File: src/rtl/pipeline_ctrl6.sv
// Six-stage (F, D, D2, X, M, W) pipeline sequencer: holds per-stage instruction/valid
// registers and advances, freezes, bubbles or squashes them from hazard/redirect/memory stalls.
module pipeline_ctrl6 #(
   parameter logic [31:0] NOP_INST = 32'h00000013,
   parameter int          CNT_W    = 16
) (
   input  logic             clk,
   input  logic             rst,
   input  logic [31:0]      inst_in,
   input  logic             inst_in_valid,
   input  logic             stallF_req,
   input  logic             redirect,
   input  logic             mem_stall,
   output logic [31:0]      instF,
   output logic [31:0]      instD,
   output logic [31:0]      instD2,
   output logic [31:0]      instX,
   output logic [31:0]      instM,
   output logic [31:0]      instW,
   output logic             validF,
   output logic             validD,
   output logic             validD2,
   output logic             validX,
   output logic             validM,
   output logic             validW,
   output logic             pc_en,
   output logic             flush_young,
   output logic [CNT_W-1:0] stall_cnt,
   output logic [CNT_W-1:0] flush_cnt
);

   localparam int S_F  = 0;
   localparam int S_D  = 1;
   localparam int S_D2 = 2;
   localparam int S_X  = 3;
   localparam int S_M  = 4;
   localparam int S_W  = 5;

   typedef enum logic [1:0] {
      ACT_NORMAL,
      ACT_MEM_STALL,
      ACT_REDIRECT,
      ACT_LOAD_USE
   } action_t;

   action_t          action;
   logic [31:0]      inst_q  [6];
   logic [31:0]      inst_d  [6];
   logic             valid_q [6];
   logic             valid_d [6];
   logic [CNT_W-1:0] stall_cnt_q, stall_cnt_d;
   logic [CNT_W-1:0] flush_cnt_q, flush_cnt_d;

   // Priority: memory stall freezes everything, then redirect, then load-use.
   always_comb begin
      if (mem_stall)       action = ACT_MEM_STALL;
      else if (redirect)   action = ACT_REDIRECT;
      else if (stallF_req) action = ACT_LOAD_USE;
      else                 action = ACT_NORMAL;
   end

   // NOTE: every combinational output gets a default first so no path leaves it unassigned (no latch).
   always_comb begin
      inst_d      = inst_q;
      valid_d     = valid_q;
      stall_cnt_d = stall_cnt_q;
      flush_cnt_d = flush_cnt_q;
      case (action)
         ACT_NORMAL: begin
            inst_d[S_F]  = inst_in_valid ? inst_in : NOP_INST;
            valid_d[S_F] = inst_in_valid;
            for (int i = S_D; i <= S_W; i++) begin
               inst_d[i]  = inst_q[i-1];
               valid_d[i] = valid_q[i-1];
            end
         end
         ACT_MEM_STALL: begin
            inst_d[S_W]  = NOP_INST;
            valid_d[S_W] = 1'b0;
         end
         ACT_REDIRECT: begin
            // D2 is wrong-path, so X takes a bubble rather than D2's word.
            for (int i = S_F; i <= S_X; i++) begin
               inst_d[i]  = NOP_INST;
               valid_d[i] = 1'b0;
            end
            inst_d[S_M]  = inst_q[S_X];
            valid_d[S_M] = valid_q[S_X];
            inst_d[S_W]  = inst_q[S_M];
            valid_d[S_W] = valid_q[S_M];
            if (flush_cnt_q != '1) flush_cnt_d = flush_cnt_q + CNT_W'(1);
         end
         ACT_LOAD_USE: begin
            inst_d[S_D]  = NOP_INST;
            valid_d[S_D] = 1'b0;
            for (int i = S_D2; i <= S_W; i++) begin
               inst_d[i]  = inst_q[i-1];
               valid_d[i] = valid_q[i-1];
            end
            if (stall_cnt_q != '1) stall_cnt_d = stall_cnt_q + CNT_W'(1);
         end
         default: ;
      endcase
   end

   // NOTE: sequential state uses non-blocking assignments so all stages update from pre-edge values.
   always_ff @(posedge clk) begin
      if (rst) begin
         for (int i = 0; i < 6; i++) begin
            inst_q[i]  <= NOP_INST;
            valid_q[i] <= 1'b0;
         end
         stall_cnt_q <= '0;
         flush_cnt_q <= '0;
      end else begin
         inst_q      <= inst_d;
         valid_q     <= valid_d;
         stall_cnt_q <= stall_cnt_d;
         flush_cnt_q <= flush_cnt_d;
      end
   end

   always_comb begin
      pc_en       = 1'b0;
      flush_young = 1'b0;
      if (!rst) begin
         pc_en       = (action == ACT_NORMAL) || (action == ACT_REDIRECT);
         flush_young = (action == ACT_REDIRECT);
      end
   end

   assign instF   = inst_q[S_F];
   assign instD   = inst_q[S_D];
   assign instD2  = inst_q[S_D2];
   assign instX   = inst_q[S_X];
   assign instM   = inst_q[S_M];
   assign instW   = inst_q[S_W];
   assign validF  = valid_q[S_F];
   assign validD  = valid_q[S_D];
   assign validD2 = valid_q[S_D2];
   assign validX  = valid_q[S_X];
   assign validM  = valid_q[S_M];
   assign validW  = valid_q[S_W];
   assign stall_cnt = stall_cnt_q;
   assign flush_cnt = flush_cnt_q;

endmodule
File: config.mk
export PLATFORM = asap7
export DESIGN_NAME = pipeline_ctrl6
export DESIGN_NICKNAME = d
export VERILOG_FILES = /design/src/rtl/pipeline_ctrl6.sv
export SDC_FILE = /design/constraint.sdc
export NUM_CORES = 1
export LEC_CHECK = 0
export BUFFER_PORTS_ARGS = -buffer_cell BUFx2_ASAP7_75t_R
export CORE_MARGIN = 1
export CORE_UTILIZATION = 40
export CORNER = BC
export DETAILED_ROUTE_END_ITERATION = 12
export SLEW_MARGIN = 20
export SYNTH_ARGS = -nofsm -noshare
export SYNTH_HDL_FRONTEND = slang
export SYNTH_SLANG_ARGS = --single-unit
File: constraint.sdc
# times in ps, capacitances in fF
create_clock -name clk -period 245 [get_ports clk]
set_input_delay 24.5 -clock clk [delete_from_list [all_inputs] [get_ports clk]]
set_output_delay 24.5 -clock clk [all_outputs]
set_load 5 [all_outputs]
# Yosys cells after proc, flatten, opt, wreduce, memory -nomap -nowiden
# Cells that the tools add are included.
# op_classes
n_div	0
n_mux	12
n_mul	0
n_eq_ne	5
order_cmp	0
n_bitwise	0
addsub	2
shift	0
reduce_logical	7
# op_table
operator	count
$pmux W128 S3	1
$pmux W32 S2	2
$add A16 B1 Y16 const B	2
$mux W32	1
$ne A16 B16 Y1 const B	2
$pmux W4 S3	1
$mux W2	3
$eq A2 B2 Y1 const B	2
$pmux W1 S2	2
$reduce_and A2 Y1	2
$reduce_bool A3 Y1	1
$reduce_or A3 Y1	1
$eq A2 B1 Y1 const B	1
$logic_not A2 Y1	1
$mux W1	2
$reduce_bool A2 Y1	1
$logic_or A1 B1 Y1	1
# totals
out_inout_bits	232
ramBits	0
elab_cells	40
memories	0
regBits	230
input_bits	38
latch_bits	0
rom_bits	0

# Logic depth before layout (Yosys ltp)
# Gate-level depths: netlist (run 1).
# depth
depth_word	6
mapped_depth	6
mapped_depth_nobuf	5

# Least setup slack after synthesis (run 1)
# OpenSTA, ideal clock, no wires.
# synth_timing
path_kind	reg2reg
from	register flush_cnt_q[2] (netlist: flush_cnt[2])
to	register flush_cnt_q[4] (netlist: flush_cnt[4])
synth_period_minus_slack_ps	190.2
t_required_ps	230.0
path_buffers	1
arrival_ps	175.1
setup_time_ps	15.0
slack_ps	54.8
path_stages_with_launch	7
path_cell_list	DFFHQNx1 -> BUFx6f -> OR4x1 -> OR4x2 -> AND4x2 -> XNOR2x2 -> AND2x2
# synth_between
elab_chain_cells	2
elab_cells_between_ends	3
classes_between	add/sub: 1; eq/ne: 1; reduce/logical: 1
# synth_lines
element	line	source
from (decl)	52	logic [CNT_W-1:0] flush_cnt_q, flush_cnt_d;
from (signal assigned)	119	flush_cnt_q <= flush_cnt_d;
branches (longest 2 deep; another with $add A16 B1 Y16)	-	
# Several ways; the timed one is not identified.
# A chain may end at the register's enable or synchronous reset.

# Worst setup path in the final report (run 1)
# layout_timing
from	register flush_cnt_q[2] (netlist: flush_cnt[2])
to	register flush_cnt_q[7] (netlist: flush_cnt[7])
# The elaborated chain is that of the path after synthesis.

==> results.txt, run 1 <==
The initial DRC count came out at roughly 360. For this run, the top clock speed supported by timing is between 4000 and 5000 MHz. The worst reg-to-reg setup slack came out at between 40 and 50 ps. The global placer's final weighted congestion is roughly 0.6.

The total wire length is between 2000 and 3000 µm. STA puts the critical path data required time at a little over 300 ps. Pin placement for this block handled 270 I/O pins. The via count came out at about 9,500. The total power per unit cell area came out at 18,000 nW/µm². The worst supply voltage drop on vdd came out at around 4300 µV. Clock-pin slew was measured on the worst setup and hold paths at about 12 ps. The area added between synthesis and finish is 27.3%.

The part of the cycle the worst path needs is between 80 and 90%. Setup repair after global routing left no endpoint under its margin. The count of state elements after synthesis came out at 230. The number of endpoints with negative hold slack in the final report came out at 0.

STA puts the critical path data arrival time at 268 ps. The residual DRC count is 0. The count of buffers added by post-CTS timing repair for setup is 0. Entering global routing, the biggest net connects 90 pins. Summing all multi-input logic gate instances after layout gives just over 40 µm². The core box area came out at 309 µm². The count of yosys warnings during synthesis came out at 1. The worst setup path is captured at a register.

Of all nets on the critical path, the largest fanout is 8. The pre-CTS worst setup slack came out at around 40 ps. The sequential cell area is about 67 µm².

The total number of H-tree levels is 1. The average wire per cell in the routed design is around 2.1 µm. The clock net in this run drives a total of 230 sinks. The die height is about 20 µm.

The number of nets in the final layout came out at between 1,000 and 1,500. The number of inserted filler cells in the final layout came out at 1,622. The HPWL after detailed placement is 2080 µm.

The floorplan die area is just under 400 µm². The startpoint class of the critical path is a register. The post-route minimum period came out at 201 ps. In the routed layout, each cell is associated on average with a via count of between 6 and 7. The average instance area after synthesis is about 0.13 µm². The net count after synthesis is a little under 1,000. In this run the worst hold path is classified as in2reg. In this run the deepest clock path goes through 3 buffers. The antenna diode count came out at 0. The TritonCTS clock tree is built.

The unique cell type count in the Yosys netlist is 29. The overall routing resource usage is between 8 and 9%. The terminus of the critical flop-to-flop path is flush_cnt[7]. The worst hold path was traced through 4 stages. The starting density of the core is roughly two fifths. The clock tree root driver cell is BUFx4_ASAP7_75t_R. The floorplan step set the die width to just under 20 µm. The cell count after synthesis came out at 935. The via count of the first global-routing pass was between 8,000 and 9,000. Summing the sequential cell areas from Yosys gives 53.8% of the chip area. The count of max-cap constraint violations is 0. The final count of pins violating max slew is 0. The worst setup path startpoint is flush_cnt[2]. The number of port buffers came out at roughly 270. Summed over all cells, the static leakage comes to a little over 100 nW.

The remaining number of nets flagged by the antenna check after routing came out at 0. The smallest hold slack came out at ~4.5 ps. Summing every instance area after synthesis gives ~120 µm².

The number of detailed-route iterations in the first pass came out at 4. The clock network latency to the later pin of the worst-skew pair is just over 70 ps. The first-pass GRT wire length came out at ~4400 µm. In this run, CTS created clock tree buffers numbering 27. The post-route clock skew came out at between 4 and 5 ps. The remaining max-slew budget at the tightest pin came out at between 30% and 40%. The start-to-end type of the worst setup path is reg2reg. The worst setup margin came out at 44.0 ps. The number of setup violations in the final report came out at 0. The share of post-route cells with drive strength above 1 is between 40% and 50%. The run finished with clean final reports. After routing, the total negative slack on setup checks comes to 0 ps. The number of core rows is 65. Global routing finished with a remaining overflow of 0.

The endpoint of the most critical setup path is flush_cnt[7]. At the pin with the least slew margin, the transition time is 207 ps. The startpoint identified for the worst register-to-register timing path is flush_cnt[2]. The length in cells of the worst reg-to-reg path is 5.
==> cells in the final DEF, fill, tap and decap left out, drive strengths merged <==
| cell type | n |
|---|---|
| AND2 | 62 |
| AO22 | 11 |
| AOI211 | 4 |
| BUF | 454 |
| OR2 | 7 |
| OR3 | 7 |
| DFFHQN | 230 |
| AOI22 | 11 |
| OA211 | 34 |
| OR5 | 3 |
| OR4 | 16 |
| INV | 241 |
| AO32 | 108 |
| AO21 | 8 |
| AND5 | 2 |
| AOI21 | 1 |
| OAI21 | 2 |
| XNOR2 | 13 |
| OA21 | 6 |
| AND4 | 7 |
| NOR2 | 9 |
| AND3 | 12 |
| NOR3 | 6 |
| NAND2 | 43 |
==> logic make-up after synthesis <==
logic type / after synthesis / share of synthesized area, %
AOI/OAI and AO/OA: 185 / 17.6
xor gates and xnor gates: 13 / 1.68
buffers and inverters: 333 / 13.9
DFF: 230 / 53.8
and+or+nand+nor: 174 / 13.0
==> worst max-delay path: stages (launching register included) <==
cell                  delay [ps]
DFFHQNx1_ASAP7_75t_R          54
OR4x1_ASAP7_75t_R             39
OR4x2_ASAP7_75t_R             43
AND3x1_ASAP7_75t_R            21
XNOR2x2_ASAP7_75t_R           22
AND2x2_ASAP7_75t_R            14
==> synthesized netlist by cell type <==
cell	instances	area, µm²
INVx1_ASAP7_75t_R	240	10.5
AO22x1_ASAP7_75t_R	11	1.44
AND4x1_ASAP7_75t_R	3	0.306
AND4x2_ASAP7_75t_R	4	0.467
OR5x1_ASAP7_75t_R	3	0.350
AOI22x1_ASAP7_75t_R	11	1.60
AOI211x1_ASAP7_75t_R	4	0.700
OR2x4_ASAP7_75t_R	1	0.117
OR2x2_ASAP7_75t_R	6	0.525
OR4x2_ASAP7_75t_R	1	0.117
DFFHQNx1_ASAP7_75t_R	230	67.1
XNOR2x1_ASAP7_75t_R	1	0.175
AO21x1_ASAP7_75t_R	8	0.700
AND2x2_ASAP7_75t_R	62	5.42
OR3x1_ASAP7_75t_R	7	0.612
BUFx2_ASAP7_75t_R	92	6.71
OA211x2_ASAP7_75t_R	34	3.97
OA21x2_ASAP7_75t_R	6	0.612
AND3x1_ASAP7_75t_R	12	1.05
XNOR2x2_ASAP7_75t_R	12	1.92
NAND2x1_ASAP7_75t_R	43	3.76
NOR3x1_ASAP7_75t_R	6	0.962
OAI21x1_ASAP7_75t_R	2	0.233
AOI21x1_ASAP7_75t_R	1	0.117
AO32x1_ASAP7_75t_R	108	12.6
OR4x1_ASAP7_75t_R	15	1.53
NOR2x1_ASAP7_75t_R	9	0.787
BUFx6f_ASAP7_75t_R	1	0.146
AND5x1_ASAP7_75t_R	2	0.233
==> how the worst min path moves through the flow <==
| stage | endpoint | startpoint | slack, ps |
|---|---|---|---|
| 2_1_floorplan | instF[0] | inst_in[0] | 26 |
| 3_3_place_gp | instD2[1] | instD2[1] | 36 |
| 6_report | instX[1] | mem_stall | 4 |
| 3_5_place_dp | instD2[1] | instD2[1] | 36 |
| 5_1_grt | instX[1] | redirect | 0.2 |
| 4_1_cts | instF[9] | inst_in[9] | 0.02 |
==> repair_timing <==
| item | in CTS | in global routing |
|---|---|---|
| endpoints found under the hold margin | 53 | 3 |
| gates resized for setup | 0 | 0 |
| hold buffers | 122 | 3 |
| setup endpoints to repair | 0 | 0 |
==> report_power, final <==
part / leakage, nW / switching [mW] / internal, mW / total [mW]
logic: 59.0 / 0.121 / 0.0892 / 0.211
registers: 37.1 / 0.0104 / 1.44 / 1.45
clock network: 5.84 / 0.503 / 0.699 / 1.20
==> per-layer routing <==
| layer | track usage (%) | wire [µm] | up-vias |
|---|---|---|---|
| M7 | 0 | 0 | - |
| M6 | 0 | 0 | 0 |
| M5 | 2.67 | 156 | 0 |
| M4 | 2.96 | 292 | 193 |
| M3 | 16.2 | 1300 | 593 |
| M2 | 21.5 | 1220 | 4967 |
| M1 | - | - | 3720 |
==> metrics by stage <==
step	power [mW]	cells	utilization [%]	cell area (µm²)
4_1_cts	2.87	1424	51.3	159
3_5_place_dp	1.67	1253	46.2	143
3_3_place_gp	1.67	1253	46.2	143
6_report	2.86	1427	51.4	159
5_1_grt	2.93	1427	51.4	159
2_1_floorplan	1.63	935	-	125
==> cell type report <==
| type | count | share of cell area, % |
|---|---|---|
| clock inverters | 1 | 0.0459 |
| multi-input cells | 372 | 25.4 |
| flip-flops and latches | 230 | 42.2 |
| well taps | 130 | 2.39 |
| clock buffers | 48 | 4.37 |
| inverters | 240 | 6.63 |
| repair buffers | 406 | 18.9 |
==> flip-flops by register name, summed over array words and instances (netlist names) <==
signal / flops
validD2: 1
instX: 32
validF: 1
validD: 1
instM: 32
instD2: 32
stall_cnt: 16
validW: 1
instF: 32
validM: 1
instD: 32
validX: 1
instW: 32
flush_cnt: 16
Power figures use the tool's default switching activity.
==> inputs of run 2 (changes only) <==
ABC_AREA = 1   (was default)
clock period = 200 ps   (was 245 ps; I/O delays follow)
==> results.txt, run 2 <==
Synthesis produced a netlist with a net count of between 1,000 and 1,500. The detailed router used layers up to and including M5. After detailed routing, the wire length on M2 is 1250 µm. The initial DRC count is 215. Before antenna repair, the detailed router went through 5 iterations. The clock network power share came out at 43.3%.

After clock tree synthesis, the clock-pin slew on the worst setup and hold paths is ~12 ps. Among all flip-flop cells after synthesis, the most frequent one is DFFHQNx1_ASAP7_75t_R. The number of setup violations in the final report is 0. The remaining number of nets flagged by the antenna check after routing came out at 0. The number of endpoints with negative hold slack in the final report came out at 0. The placed wire-length estimate after detailed placement is roughly 2200 µm. The post-layout instance area came out at around 170 µm².

The count of yosys warnings during synthesis is 1. Global routing used ~8.8% of the available tracks. The die height came out at ~20 µm. The global route total overflow came out at 0. The part of the cycle the worst path needs is between 90% and 100%. The worst setup margin came out at 7.79 ps. The area share of the largest cell type after synthesis came out at between 50 and 60%. Setup repair after global routing left no endpoint under its margin. The share of post-route cells with drive strength above 1 came out at 38.9%. The number of primary I/O pins came out at between 200 and 300. The M4 routed wirelength is around 290 µm. The length of routed M3 wiring is 1370 µm. After detailed routing, the number of vias per cell comes to around 6.5.

The smallest hold slack is ~3 ps. The most critical setup path has its startpoint at flush_cnt[6]. The leakage power summed over all cells is 107 nW. The later pin in the worst-skew pair is clocked with a latency of ~73 ps.

The cell area that synthesis handed to floorplanning was between 100 and 150 µm². The most area-hungry cell type in the Yosys netlist is DFFHQNx1_ASAP7_75t_R. Sequential cells burn roughly half of the power. The count of state elements after synthesis came out at 230. The floorplan die area came out at approximately 410 µm². The number of nets in the final layout came out at about 1,400. STA classifies the critical path startpoint as a register. The worst supply voltage drop on vdd came out at just over 5000 µV.

The number of sinks handled by clock tree synthesis is 230. The pre-CTS worst setup slack came out at approximately 11 ps. Along the worst path, the maximum fanout reaches 6. The internal power of the cells totals around 2.7 mW. Power comes to 3.43 mW. The post-cts sizing count is 0.

The tool flagged a number of max-cap violations equal to 0. Among all cell types in the netlist, the one instantiated most often is INVx1_ASAP7_75t_R. 0 antenna diodes ended up in the layout. The largest net degree at the start of global routing is 78.

The worst-margin pin slew is roughly 130 ps. The signal arrival time at the worst endpoint came out at between 200 and 300 ps. The global placer's final weighted congestion came out at 0.550. By startpoint and endpoint, the worst setup path is classified as reg2reg.

The switching power summed over all nets is 0.739 mW. Sorting the synthesized cells by how often they occur yields INVx1_ASAP7_75t_R (249), DFFHQNx1_ASAP7_75t_R (230), AO32x1_ASAP7_75t_R (107). The number of buffers on the longest clock path is 3. The total number of H-tree levels came out at 1. The dominant combinational cell family by area after synthesis is compound AO/OA/AOI/OAI gates. The number of port buffers is between 200 and 300. The startpoint identified for the worst hold timing path is stallF_req. The average instance area after synthesis came out at 0.129 µm². Ranked by total cell area, the synthesized netlist is headed by DFFHQNx1_ASAP7_75t_R (51%), AO32x1_ASAP7_75t_R (9.4%), INVx1_ASAP7_75t_R (8.2%), BUFx2_ASAP7_75t_R (4.7%), NOR2x1_ASAP7_75t_R (4.4%). The combinational share of power is under 10%. Dividing the detail-routed wire length by the instance count gives around 2 µm.

The number of inserted filler cells in the final layout is about 1,800. The kind of end point of the critical path is a register. Power spread over the standard cell area amounts to 20,400 nW/µm². The compound-gate portion of the synthesized area is about a fifth. The switching share of power is a little over a fifth.

The area share of xor/xnor cells in the synthesized design came out at 0.604%. After Yosys synthesis, full adders, half adders and majority gates account for 0% of the synthesized area. The post-route clock skew is 5.16 ps. The worst path in the final design needs a cycle of 192 ps, including I/O delays and setup. The fraction of the mapped netlist area in simple logic gates is between 10% and 20%. The residual DRC count is 0. The required time at the worst-slack endpoint is approximately 260 ps. Detailed routing inserted a total of 9,958 vias.

The final total negative setup slack came out at 0 ps. The flow ran to the end, and the final reports show no timing, DRC or antenna violations. The number of core rows is between 60 and 70. The final count of pins violating max slew came out at 0. The portion of the post-synthesis area used by sequential elements came out at 50.5%. The tightest min-delay check is of the in2reg type. TritonCTS built the clock tree.

The remaining max-slew budget at the tightest pin is between 60% and 70%. Leaving out fill and tap cells, the most frequent cells in the layout are BUFx2_ASAP7_75t_R (394), INVx1_ASAP7_75t_R (248), DFFHQNx1_ASAP7_75t_R (230). The number of instances in the synthesized netlist is around 1,000. In the synthesized netlist the async set-or-reset flop fraction comes to 0%.

The area added between synthesis and finish came out at 26.9%. The number of clock buffers inserted by TritonCTS came out at 27. The first-pass GRT wire length came out at 4680 µm. The library cell used most frequently in the layout, excluding fill and tap cells, is BUFx2_ASAP7_75t_R. The core box area is 328 µm². The worst register-to-register path begins at flush_cnt[6].

The total wire length is 3080 µm. The width of the chip came out at approximately 20 µm. For this run, the top clock speed supported by timing is around 5200 MHz. The via count of the first global-routing pass is 9,018. In this run the cell area measured after placement is about 150 µm². The clock tree root driver cell is BUFx4_ASAP7_75t_R. The starting density of the core is ~40%. The unique cell type count in the Yosys netlist came out at 22.
==> run 2: cell families after synthesis <==
family                 Yosys count
AO/OA/AOI/OAI                  229
AND/OR/NAND/NOR                223
XOR/XNOR                         5
flip-flops                     230
buffers and inverters          341
==> run 2: worst paths after layout <==
path                                      end  slack [ps]  cells past startpoint
worst max-delay path            flush_cnt[11]           8                      7
worst max register to register  flush_cnt[11]           8                      7
worst min-delay path                   validF           3                      4
worst min register to register       instM[4]          35                      1
==> run 2: layout make-up <==
type | count | area (µm²) | share of cell area (%)
well taps | 134 | 3.91 | 2.32
clock inverters | 1 | 0.0729 | 0.0433
repair buffers | 417 | 31.3 | 18.6
flip-flops and latches | 230 | 67.1 | 39.8
inverters | 252 | 11.1 | 6.58
clock buffers | 45 | 6.93 | 4.11
multi-input cells | 457 | 48.1 | 28.5
==> run 2: metal layers <==
metal | up-vias | track usage [%]
M3 | 561 | 16.8
M6 | 0 | 0
M5 | 0 | 2.62
M7 | - | 0
M1 | 3983 | -
M4 | 184 | 2.45
M2 | 5230 | 21.3
==> run 2: what timing repair did <==
action,4_1_cts,5_1_grt
hold buffers,117,0
setup buffers,0,1
setup endpoints to repair,0,1
endpoints found under the hold margin,37,0
==> run 2: metrics by stage <==
stage | util [%] | instances
floorplan | - | 1028
global placement | 46.6 | 1372
detailed placement | 46.6 | 1372
CTS | 51.3 | 1535
global route | 51.3 | 1536
finish | 51.3 | 1536
==> run 2: worst max-delay path, stage by stage (launching register included) <==
cell,delay [ps]
DFFHQNx1_ASAP7_75t_R,45
NOR2x1_ASAP7_75t_R,21
NAND2x1_ASAP7_75t_R,22
NOR2x2_ASAP7_75t_R,21
AOI21x1_ASAP7_75t_R,21
BUFx3_ASAP7_75t_R,25
OAI21x1_ASAP7_75t_R,12
AOI21x1_ASAP7_75t_R,9
==> run 2: power groups by stage <==
stage | clock network (mW) | logic, mW | registers (mW)
6_report | 1.49 | 0.199 | 1.75
3_5_place_dp | 0 | 0.157 | 1.80
3_3_place_gp | 0 | 0.157 | 1.80
2_1_floorplan | 0 | 0.117 | 1.80
4_1_cts | 1.51 | 0.199 | 1.75
5_1_grt | 1.56 | 0.208 | 1.75
